$ cat config.mk
export PLATFORM = asap7
export DESIGN_NAME = wb_pipe
export DESIGN_NICKNAME = d
export VERILOG_FILES = /design/src/rtl/wb_pkg.sv /design/src/rtl/wb_load_align.sv /design/src/rtl/wb_pipe.sv
export SDC_FILE = /design/constraint.sdc
export NUM_CORES = 1
export LEC_CHECK = 0
export BUFFER_PORTS_ARGS = -buffer_cell BUFx2_ASAP7_75t_R
export CORE_MARGIN = 1
export CORE_UTILIZATION = 55
export CORNER = BC
export DETAILED_ROUTE_END_ITERATION = 6
export PLACE_DENSITY = 0.82
export SKIP_CTS_REPAIR_TIMING = 1
export SLEW_MARGIN = 25
export SYNTH_ARGS = -nofsm -noshare
export SYNTH_HDL_FRONTEND = slang
export SYNTH_SLANG_ARGS = --single-unit
$ cat constraint.sdc
# times in ps, capacitances in fF
create_clock -name clk -period 370 [get_ports clk]
set_clock_uncertainty 15 [all_clocks]
set_input_delay 92.5 -clock clk [delete_from_list [all_inputs] [get_ports clk]]
set_output_delay 92.5 -clock clk [all_outputs]
set_load 2 [all_outputs]
$ cat src/rtl/wb_pkg.sv
// wb_pkg: shared definitions for the write-back stage.
// Holds the result-source select encodings, the load funct3 codes and the
// write-back FSM state type used by wb_pipe and wb_load_align.
package wb_pkg;

  // Result source select carried with each instruction into WB.
  localparam logic [1:0] WB_SEL_ALU  = 2'b00;
  localparam logic [1:0] WB_SEL_PCN  = 2'b01;
  localparam logic [1:0] WB_SEL_RSVD = 2'b10;
  localparam logic [1:0] WB_SEL_LOAD = 2'b11;

  // Load funct3 codes.
  localparam logic [2:0] F3_LB  = 3'b000;
  localparam logic [2:0] F3_LH  = 3'b001;
  localparam logic [2:0] F3_LW  = 3'b010;
  localparam logic [2:0] F3_LD  = 3'b011;
  localparam logic [2:0] F3_LBU = 3'b100;
  localparam logic [2:0] F3_LHU = 3'b101;
  localparam logic [2:0] F3_LWU = 3'b110;

  // IDLE: nothing valid in WB. RUN: valid instruction (or load completing).
  // WAIT: load waiting for its data. DRAIN: killed load, response still owed.
  typedef enum logic [1:0] {
    ST_IDLE  = 2'b00,
    ST_RUN   = 2'b01,
    ST_WAIT  = 2'b10,
    ST_DRAIN = 2'b11
  } wb_state_e;

endpackage

$ cat src/rtl/wb_load_align.sv
// wb_load_align: purely combinational load data extraction.
// Ports:
//   raw_i  - raw memory word as returned by the data memory
//   f3_i   - load funct3 (size and signedness)
//   offs_i - byte offset of the load address inside the word
//   data_o - selected, sign- or zero-extended load value
// Offset bits below the natural alignment of the access are ignored.
module wb_load_align
  import wb_pkg::*;
#(
  parameter int DATA_WIDTH = 32,
  parameter int OFFS_W     = $clog2(DATA_WIDTH / 8)
) (
  input  logic [DATA_WIDTH-1:0] raw_i,
  input  logic [2:0]            f3_i,
  input  logic [OFFS_W-1:0]     offs_i,
  output logic [DATA_WIDTH-1:0] data_o
);

  localparam bit IS64 = (DATA_WIDTH == 64);

  logic [63:0] raw64_s;
  logic [2:0]  boff_s;
  logic [7:0]  byte_s;
  logic [15:0] half_s;
  logic [31:0] word_s;
  logic [63:0] ext_s;

  // Work on a 64-bit view so both widths share one datapath; for the 32-bit
  // build boff_s[2] is always zero, so the word lane is fixed at bit 0.
  assign raw64_s = 64'(raw_i);
  assign boff_s  = 3'(offs_i);
  assign byte_s  = 8'(raw64_s >> {boff_s, 3'b000});
  assign half_s  = 16'(raw64_s >> {boff_s[2:1], 4'b0000});
  assign word_s  = 32'(raw64_s >> {boff_s[2], 5'b00000});

  // Size/sign selection; LWU and LD fall back to LW on a 32-bit datapath.
  always_comb begin
    ext_s = {{32{word_s[31]}}, word_s};
    case (f3_i)
      F3_LB:   ext_s = {{56{byte_s[7]}}, byte_s};
      F3_LBU:  ext_s = {56'h0, byte_s};
      F3_LH:   ext_s = {{48{half_s[15]}}, half_s};
      F3_LHU:  ext_s = {48'h0, half_s};
      F3_LW:   ext_s = {{32{word_s[31]}}, word_s};
      F3_LWU:  ext_s = IS64 ? {32'h0, word_s} : {{32{word_s[31]}}, word_s};
      F3_LD:   ext_s = IS64 ? raw64_s : {{32{word_s[31]}}, word_s};
      default: ext_s = {{32{word_s[31]}}, word_s};
    endcase
  end

  assign data_o = DATA_WIDTH'(ext_s);

endmodule

$ cat src/rtl/wb_pipe.sv
// wb_pipe: write-back pipeline stage with load-data wait handling.
// Ports:
//   clk, rst          - clock; synchronous active-low reset
//   valid_m..ld_offsm - instruction fields arriving from the memory stage
//   flush             - kill the instruction currently in WB
//   dmem_rvalid/rdata - load response from data memory
//   reg_wew, rdw, result - register file write port
//   valid_w           - WB stage holds a valid instruction
//   wb_stall          - hold upstream stages (load data not yet available)
//   retire_cnt        - count of completed instructions, wraps
module wb_pipe
  import wb_pkg::*;
#(
  parameter int DATA_WIDTH = 32,
  parameter int ADDR_WIDTH = 32,
  parameter int CNT_WIDTH  = 64
) (
  input  logic                            clk,
  input  logic                            rst,
  input  logic                            valid_m,
  input  logic                            reg_wem,
  input  logic [4:0]                      rdm,
  input  logic [ADDR_WIDTH-1:0]           pcnm,
  input  logic [DATA_WIDTH-1:0]           alu_resultm,
  input  logic [1:0]                      wb_ctrm,
  input  logic [2:0]                      ld_f3m,
  input  logic [$clog2(DATA_WIDTH/8)-1:0] ld_offsm,
  input  logic                            flush,
  input  logic                            dmem_rvalid,
  input  logic [DATA_WIDTH-1:0]           dmem_rdata,
  output logic                            reg_wew,
  output logic [4:0]                      rdw,
  output logic [DATA_WIDTH-1:0]           result,
  output logic                            valid_w,
  output logic                            wb_stall,
  output logic [CNT_WIDTH-1:0]            retire_cnt
);

  localparam int OFFS_W = $clog2(DATA_WIDTH / 8);

  wb_state_e state_q, state_d, capture_st_s;

  logic                  valid_q;
  logic                  reg_we_q;
  logic [4:0]            rd_q;
  logic [ADDR_WIDTH-1:0] pcn_q;
  logic [DATA_WIDTH-1:0] alu_q;
  logic [1:0]            wb_ctr_q;
  logic [2:0]            ld_f3_q;
  logic [OFFS_W-1:0]     ld_offs_q;
  logic [CNT_WIDTH-1:0]  cnt_q, cnt_d;

  logic                  drain_s;
  logic                  waiting_s;
  logic                  stall_s;
  logic                  complete_s;
  logic [DATA_WIDTH-1:0] load_data_s;
  logic [DATA_WIDTH-1:0] result_s;

  wb_load_align #(
    .DATA_WIDTH (DATA_WIDTH),
    .OFFS_W     (OFFS_W)
  ) u_align (
    .raw_i  (dmem_rdata),
    .f3_i   (ld_f3_q),
    .offs_i (ld_offs_q),
    .data_o (load_data_s)
  );

  // Handshake decode and next-state logic for the WB FSM.
  always_comb begin
    capture_st_s = valid_m ? ST_RUN : ST_IDLE;
    drain_s      = (state_q == ST_DRAIN);
    // In DRAIN valid_q is already cleared, so only a live load can wait.
    waiting_s    = valid_q & (wb_ctr_q == WB_SEL_LOAD) & ~dmem_rvalid & ~drain_s;
    // DRAIN releases the stall in the cycle the discarded response arrives,
    // so capture resumes at that edge.
    stall_s      = waiting_s | (drain_s & ~dmem_rvalid);
    complete_s   = valid_q & ~waiting_s & ~drain_s & ~flush;
    state_d      = state_q;
    case (state_q)
      ST_DRAIN: begin
        if (dmem_rvalid) begin
          state_d = capture_st_s;
        end else begin
          state_d = ST_DRAIN;
        end
      end
      ST_IDLE, ST_RUN, ST_WAIT: begin
        if (waiting_s) begin
          if (flush) begin
            state_d = ST_DRAIN;
          end else begin
            state_d = ST_WAIT;
          end
        end else begin
          state_d = capture_st_s;
        end
      end
      default: state_d = ST_IDLE;
    endcase
  end

  // FSM state register.
  always_ff @(posedge clk) begin
    if (!rst) begin
      state_q <= ST_IDLE;
    end else begin
      state_q <= state_d;
    end
  end

  // Stage register: capture when not stalled; a flushed waiting load is
  // invalidated in place while its response is drained.
  always_ff @(posedge clk) begin
    if (!rst) begin
      valid_q   <= 1'b0;
      reg_we_q  <= 1'b0;
      rd_q      <= 5'd0;
      pcn_q     <= '0;
      alu_q     <= '0;
      wb_ctr_q  <= 2'b00;
      ld_f3_q   <= 3'b000;
      ld_offs_q <= '0;
    end else if (!stall_s) begin
      valid_q   <= valid_m;
      reg_we_q  <= reg_wem;
      rd_q      <= rdm;
      pcn_q     <= pcnm;
      alu_q     <= alu_resultm;
      wb_ctr_q  <= wb_ctrm;
      ld_f3_q   <= ld_f3m;
      ld_offs_q <= ld_offsm;
    end else if (waiting_s && flush) begin
      valid_q   <= 1'b0;
    end
  end

  // Retire counter next value.
  always_comb begin
    if (complete_s) begin
      cnt_d = cnt_q + CNT_WIDTH'(1'b1);
    end else begin
      cnt_d = cnt_q;
    end
  end

  // Retire counter register.
  always_ff @(posedge clk) begin
    if (!rst) begin
      cnt_q <= '0;
    end else begin
      cnt_q <= cnt_d;
    end
  end

  // Result source mux; the reserved select behaves like the ALU path.
  always_comb begin
    result_s = alu_q;
    case (wb_ctr_q)
      WB_SEL_ALU:  result_s = alu_q;
      WB_SEL_PCN:  result_s = DATA_WIDTH'(pcn_q);
      WB_SEL_RSVD: result_s = alu_q;
      WB_SEL_LOAD: result_s = load_data_s;
      default:     result_s = alu_q;
    endcase
  end

  assign reg_wew    = complete_s & reg_we_q & (rd_q != 5'd0);
  assign rdw        = rd_q;
  assign result     = result_s;
  assign valid_w    = valid_q;
  assign wb_stall   = stall_s;
  assign retire_cnt = cnt_q;

endmodule

Word-level counts from Yosys, hierarchy flattened
Cells that the tools add are included.
- add/sub/neg operators: 1
- eq/ne operators: 10
- shifts and indexed selects: 2
- multiplexer cells: 9
- bitwise gates (word level): 14
- reduce and logical (&&, ||, !) cells: 7
- operator list (cell ; count):
    one-hot mux 32 bit (4 select lines) ; 1
    one-hot mux 32 bit (3 select lines) ; 1
    adder 64 x 1 -> 64 bit (second input constant) ; 1
    >> shifter 32 x 5 -> 16 bit ; 1
    >> shifter 32 x 5 -> 8 bit ; 1
    AND 1 bit ; 9
    equality test 2 bit (second input constant) ; 4
    equality test 3 bit (second input constant) ; 2
    nonzero test 5 bit ; 1
    equality test 2 x 1 -> 1 bit (second input constant) ; 2
    zero test 2 bit ; 2
    2-to-1 mux 1 bit ; 4
    2-to-1 mux 2 bit ; 2
    NOT 1 bit ; 4
    one-hot mux 2 bit (2 select lines) ; 1
    equality test 3 x 1 -> 1 bit (second input constant) ; 1
    zero test 3 bit ; 1
    OR reduction 3 bit ; 1
    != test 2 x 1 -> 1 bit (second input constant) ; 1
    OR reduction 2 bit ; 1
    logical AND 1 bit ; 1
    OR 1 bit ; 1
- flip-flop bits (word level): 144
- input bits: 114
- output and inout port bits: 104
- word-level logic and storage cells: 53

Depth between registers and ports, before layout
Gate-level depths: netlist of run 1.
- depth after elaboration: 10
- depth in mapped cells: 9
- gate-level depth less buffers: 6

Modules after synthesis
From an unflattened synthesis of run 1, not the netlist that was laid out.
- cell total of the unflattened synthesis: 967
- area, all modules: 122.822 um^2
- by module, submodules not included (module ; times used ; cells an instance ; area an instance (um^2)):
    wb_pipe ; 1 ; 884 ; 113.243
    wb_load_align ; 1 ; 83 ; 9.579

Least setup slack after synthesis of run 1
No wires, ideal clock.
- kind: input port to output port
- start: input port dmem_rdata[7]
- end: output port result[21]
- data arrival time: 232.7 ps
- required time: 262.5 ps
- slack: 29.8 ps
- cell stages on the path: 8
- cells stage by stage: AND2x2 > AO21x1 > AND3x1 > OA211x2 > BUFx2 > BUFx2 > AO21x1 > AO21x1
- cells in the longest elaborated chain, start to end: 3
- ends and longest elaborated chain (item ; RTL line ; text):
    start, declared ; wb_pipe.sv:30 ; input logic [DATA_WIDTH-1:0] dmem_rdata,
    >> shifter 32 x 5 -> 8 bit ; wb_load_align.sv:33 ; assign byte_s = 8'(raw64_s >> {boff_s, 3'b000});
    one-hot mux 32 bit (4 select lines) ; wb_load_align.sv:40 ; case (f3_i)
    one-hot mux 32 bit (3 select lines) ; wb_pipe.sv:160 ; case (wb_ctr_q)
    end, declared ; wb_pipe.sv:33 ; output logic [DATA_WIDTH-1:0] result,
No other way between the ends.

Worst setup path in the final report of run 1
- start: register ld_offs_q[1]
- end: output port result[30]
- cells in the longest elaborated chain, start to end: 3
- ends and longest elaborated chain (item ; RTL line ; text):
    start, declared ; wb_pipe.sv:50 ; logic [OFFS_W-1:0] ld_offs_q;
    start signal, assigned ; wb_pipe.sv:133 ; ld_offs_q <= ld_offsm;
    >> shifter 32 x 5 -> 16 bit / >> shifter 32 x 5 -> 8 bit (equally long branches) ; wb_load_align.sv:34, wb_load_align.sv:33 ;
    one-hot mux 32 bit (4 select lines) (*) ; wb_load_align.sv:40 ;
    one-hot mux 32 bit (3 select lines) (*) ; wb_pipe.sv:160 ;
Mark *: on every way between the ends. The rest lies on a longest branch, timed or not.

==> results of run 1 <==
## worst max path at each step
stage / slack (ps) / startpoint / end
6_report: 2 / ld_offs_q[1]$_SDFFE_PN0N_ / result[30]
5_1_grt: -4 / ld_offs_q[1]$_SDFFE_PN0N_ / result[30]
4_1_cts: -14 / ld_offs_q[1]$_SDFFE_PN0N_ / result[27]
3_5_place_dp: 16 / dmem_rdata[7] / result[27]
3_3_place_gp: 18 / dmem_rdata[7] / result[26]
2_1_floorplan: 30 / dmem_rdata[7] / result[21]
## routing by layer
layer	track usage [%]	share of wire, %
M6	0	0
M4	5.506	14
M7	0	0
M3	21.70	44
M5	5.178	6.4
M2	28.25	35
## layout make-up
type	instances	area share [%]
tap	104	2.218
clock inverter	6	0.5331
timing repair buffer	236	13.04
multi-input combinational	579	45.05
inverter	124	4.009
sequential	144	30.73
clock buffer	26	4.425
## critical path, delay by kind of cell, from the launching register on
family,cells,cell delay [ps]
AO/OA/AOI/OAI,4,88
flip-flops,1,41
AND/OR/NAND/NOR,2,31
buffers and inverters,2,32
## cell families after synthesis
| family | synth area share (%) |
|---|---|
| AND/OR/NAND/NOR | 25.42 |
| XOR/XNOR | 5.213 |
| AO/OA/AOI/OAI | 23.27 |
| buffers and inverters | 9.209 |
| flip-flops | 36.89 |
## report_power, final
part           internal, uW  total (uW)  leakage, uW  switching (uW)
combinational          98.4         182       0.0590            83.8
clock                   476         729      0.00628             253
sequential              600         613       0.0234            12.5
## stage by stage
| stage | std cells | worst slack [ps] | hold WS (ps) | utilization (%) |
|---|---|---|---|---|
| after floorplan | 912 | 29.80 | 31.00 | - |
| after global placement | 1181 | 17.98 | 33.05 | 64.22 |
| after detailed placement | 1181 | 16.39 | 33.28 | 64.22 |
| after CTS | 1213 | -14.37 | 30.79 | 67.60 |
| after global routing | 1219 | -4.299 | 28.00 | 68.06 |
| final | 1219 | 2.471 | 31.30 | 68.06 |
## state kept, by name, summed over array words and instances, names as in the netlist
| signal | count |
|---|---|
| retire_cnt | 64 |
| alu_q | 32 |
| pcn_q | 32 |
| rdw | 5 |
| ld_f3_q | 3 |
| ld_offs_q | 2 |
| state_q | 2 |
| wb_ctr_q | 2 |
| reg_we_q | 1 |
| valid_w | 1 |
## cell usage after synthesis (6+ instances only)
library cell and number:
OR3x1 52, AOI21x1 10, AND3x1 23, DFFHQNx1 144, AOI22x1 6, AO22x1 22
OR4x1 46, AOI211x1 6, OA211x2 84, BUFx2 61, INVx1 124, OR5x1 23
NAND2x1 47, OAI21x1 27, XNOR2x2 37, AO21x1 52, AND2x2 50, OAI22x1 9
OR2x2 54, AO32x1 7
==> results_dict.tcl, run 1 <==
set metrics [dict create \
    status "finished clean" \
    wl_m4_um 401 \
    max_stage_delay_ps 41 \
    cts_made_buffers 17 \
    crit_type "reg2out" \
    most-common-layout-cells "BUFx2 (209), DFFHQNx1 (142), INVx1 (123)" \
    min_period_ps 367.5 \
    routed_wl_mm 2.766 \
    place_area_um2 129.0 \
    ioPinCount 218 \
    post-route-drc-count 0 \
    reg2reg_depth 6 \
    yosys.area.top_type "DFFHQNx1" \
    drv_cap 0 \
    synth_top_area_share_pct 36.89 \
    setup_violations 0 \
    cp_max_fo 8 \
    grt_max_degree 109 \
    cts.path.max_buffers 2 \
    final_common_cell "BUFx2" \
    clkSinkCount 144 \
    io_buffers 217 \
    crit_path_top_delay_cell "DFFHQNx1" \
    worst_hold_path.num_cells 2 \
    globalplace.congestion 0.5888 \
    clock-root-buffer "BUFx4" \
    hp-start "valid_m" \
    ys_warn_count 1 \
    grt_pass1_wl_mm 4.219 \
    cts_tree "built" \
    die_area_um2 268.5 \
    min_to "state_q[0]$_SDFF_PN0_" \
    crit_top_cell "AO21x1" \
    drtAntennaViolNets 0 \
    synthTopCellsByArea "DFFHQNx1 (37%), OA211x2 (8.6%), XNOR2x2 (5.2%), INVx1 (4.8%), OR2x2 (4.1%)" \
    regToRegStartpoint "retire_cnt[11]$_SDFFE_PN0P_" \
    clk_pin_slew_ps 13 \
    hold_path_class "in2reg" \
    vias 9370 \
    hold_viol 0 \
    arrival_ps 260 \
    clkLatencyLatePin_ps 65 \
    die_y_um 16.39 \
    grt-ovfl-total 0 \
    postSynthCellCount 912 \
    fin_tns_setup_ps 0 \
    wire_per_inst_um 2.269 \
    rows 52 \
    track_usage_pct 12.25 \
    peakVddDrop_uv 4247 \
    cts_htree_levels 4 \
    yosysSeqAreaShare_pct 36.89 \
    synth_cell_types 31 \
    power_density_nw_per_um2 11150 \
    coreArea_um2 200.9 \
    cp-end-kind "primary output" \
    rsz0062_at_grt "yes" \
    start_kind "flip-flop" \
    fin_nets 1216 \
    drtIter0Drc 425 \
    route.m3.wl_mm 1.221 \
    m2_length_um 966 \
    netlist_area_um2 113.8 \
    die_x_um 16.39 \
    synthArstFlopShare_pct 0 \
    hpwl_mm 2.079 \
    worstReg2RegEnd "retire_cnt[55]$_SDFFE_PN0P_" \
    num_antenna_cells 0 \
    drv_slew 0 \
    r2r_slack_ps 71 \
    via_per_inst 7.687 \
    syn_nets 1026 \
    cp.required_ps 263 \
    p_leak_uw 0.08873 \
    fillCellCount 1065 \
    ff_latch_area_um2 42.02 \
    maxSlewHeadroom_pct 37.61 \
    area_growth_syn_to_layout_pct 20.12 \
    ys_seq_elements 144 \
    crit_chain "BUFx6f > AND2x4 > AO21x1 > AND3x1 > OA211x2 > AO21x1 > AO21x1 > BUFx3" \
    grt_pass1_vias 8608 \
    fmax_mhz 2721 \
    period_share_pct 99.33 \
    multi_input_area_um2 61.60 \
    initial_core_util_pct 56.66 \
    power_uw 1524 \
    syn_avg_cell_area_um2 0.1248 \
    synth-main-ff-cell "DFFHQNx1" \
    stdcell_area_um2 136.7 \
    drive_above_1_share_pct 45.92 \
    worst_pin_slew_ps 199.6 \
    drt_first_pass_iters 4 \
]
(Power assumes the default switching activity.)
==> inputs of run 2 (changes only) <==
--- a/config.mk
+++ b/config.mk
@@ -9,8 +9,10 @@
 export CORE_MARGIN = 1
 export CORE_UTILIZATION = 55
 export CORNER = BC
+export CTS_BUF_LIST = BUFx4_ASAP7_75t_R BUFx8_ASAP7_75t_R BUFx16f_ASAP7_75t_R
 export DETAILED_ROUTE_END_ITERATION = 6
 export PLACE_DENSITY = 0.82
+export REMOVE_ABC_BUFFERS = 1
 export SKIP_CTS_REPAIR_TIMING = 1
 export SLEW_MARGIN = 25
 export SYNTH_ARGS = -nofsm -noshare
==> results_dict.tcl, run 2 (synthesis gave the netlist of run 1 again) <==
set metrics [dict create \
    drtAntennaViolNets 0 \
    dp_cells 1182 \
    drt_first_pass_iters 4 \
    status "complete, but fails checks" \
    fin_nets 1218 \
    rows 52 \
    setup_violations 21 \
    place_area_um2 129.1 \
    peakVddDrop_uv 5020 \
    final_common_cell "BUFx2" \
    path_delay_family "compound AO/OA/AOI/OAI gates" \
    regToRegStartpoint "retire_cnt[11]$_SDFFE_PN0P_" \
    crit_top_cell "AO21x1" \
    largest_reg_flops 64 \
    cts_tree "built" \
    power_density_nw_per_um2 11930 \
    worst_hold_path.num_cells 2 \
    hold_viol 0 \
    via_per_inst 7.829 \
    track_usage_pct 12.47 \
    period_share_pct 102.3 \
    min_to "state_q[0]$_SDFF_PN0_" \
    clkLatencyLatePin_ps 80 \
    grt-busiest-layer "M2" \
    globalplace.congestion 0.6297 \
    io_buffers 217 \
    use_m3_pct 22.34 \
    die_y_um 16.39 \
    min_period_ps 378.6 \
    cts_made_buffers 17 \
    drv_slew 0 \
    grt-ovfl-total 0 \
    reg2reg_depth 6 \
    stdcell_area_um2 137.9 \
    grt_max_degree 67 \
    max_stage_delay_ps 54 \
    vias 9559 \
    coreArea_um2 200.9 \
    fin_tns_setup_ps -117.8 \
    die_area_um2 268.5 \
    routed_wl_mm 2.818 \
    initial_core_util_pct 56.66 \
    start_kind "flip-flop" \
    rsz0062_at_grt "yes" \
    crit_type "reg2out" \
    area_growth_syn_to_layout_pct 21.12 \
    worstReg2RegEnd "retire_cnt[55]$_SDFFE_PN0P_" \
    cp-end-kind "primary output" \
    die_x_um 16.39 \
    p_leak_uw 0.09021 \
    crit_path_top_delay_cell "DFFHQNx2" \
    clk_pin_slew_ps 12 \
    grt_pass1_wl_mm 4.285 \
    arrival_ps 271 \
    drv_cap 0 \
    power_uw 1645 \
    crit_chain "AND2x4 > AO21x1 > AND3x1 > OA211x2 > AO21x1 > AO21x1 > BUFx3" \
    final_cells 1221 \
    violations "setup timing" \
    path_buf_inv 1 \
    fmax_mhz 2641 \
    cp.required_ps 263 \
    m2_usage_pct 28.50 \
    clkSinkCount 144 \
    num_antenna_cells 0 \
    cts_htree_levels 4 \
    ioPinCount 218 \
    drive_above_1_share_pct 46.37 \
    worst_pin_slew_ps 106.3 \
    maxSlewHeadroom_pct 66.78 \
    gr-usage-m4_pct 5.373 \
    grt_pass1_vias 8589 \
    most-common-layout-cells "BUFx2 (197), DFFHQNx1 (140), INVx1 (123)" \
    wire_per_inst_um 2.308 \
    layout_setup_ws_ps -8.644 \
    drtIter0Drc 208 \
    cts.path.max_buffers 2 \
    clock-root-buffer "BUFx4" \
    r2r_slack_ps 67 \
    hp-start "valid_m" \
    post-route-drc-count 0 \
    cp_max_fo 8 \
    hpwl_mm 2.088 \
    hold_path_class "in2reg" \
]
## run 2: cell types whose count changed in the layout (fill, tap and decap cells not counted), sizes merged
cell,delta
CKINVDC,-1
INV,+3
## run 2: how the worst max path moves through the flow
| stage | cells past startpoint | from | end |
|---|---|---|---|
| detailed placement | 8 | dmem_rdata[7] | result[21] |
| global route | 7 | ld_offs_q[1]$_SDFFE_PN0N_ | result[21] |
| CTS | 7 | ld_offs_q[1]$_SDFFE_PN0N_ | result[11] |
| finish | 7 | ld_offs_q[1]$_SDFFE_PN0N_ | result[21] |
| global placement | 8 | dmem_rdata[7] | result[21] |
| floorplan | 3 | dmem_rvalid | alu_q[0]$_SDFFE_PN0N_ |
## run 2: area by class of cell
| type | instances | area, um^2 |
|---|---|---|
| multi-input cells | 579 | 61.62 |
| clock inverters | 8 | 0.6998 |
| well taps | 104 | 3.033 |
| clock buffers | 24 | 6.896 |
| inverters | 124 | 5.468 |
| repair buffers | 238 | 18.12 |
| flip-flops and latches | 144 | 42.05 |
| fillers | 1071 | 63.03 |
## run 2: worst reg2reg max path: cells and delay by family (launching register included)
kind          cells  stage delay, ps
simple gates      5             201
flops             1              53
xor+xnor          1              25
## run 2: metal layers
metal  part of all wire, %  wire length (um)
M7                       0                 0
M2                      36              1006
M3                      44              1232
M6                       0                 0
M4                      14               400
M5                     6.4               179
## run 2: metrics by stage
step                      setup slack, ps  util, %  hold slack, ps
after global placement              18.87    64.27           32.43
after global routing               -15.50    68.63           13.55
after CTS                          -43.70    68.05           15.74
after detailed placement            18.28    64.27           33.92
final                              -8.644    68.63           14.63
after floorplan                    -196.9        -           30.98
## run 2: power breakdown
| part | internal [uW] | leakage [uW] | total, uW | switching, uW |
|---|---|---|---|---|
| clock network | 557 | 0.00743 | 847 | 290 |
| logic | 100 | 0.0593 | 184 | 83.5 |
| registers | 601 | 0.0235 | 614 | 13.0 |
| total | 1260 | 0.0902 | 1640 | 387 |
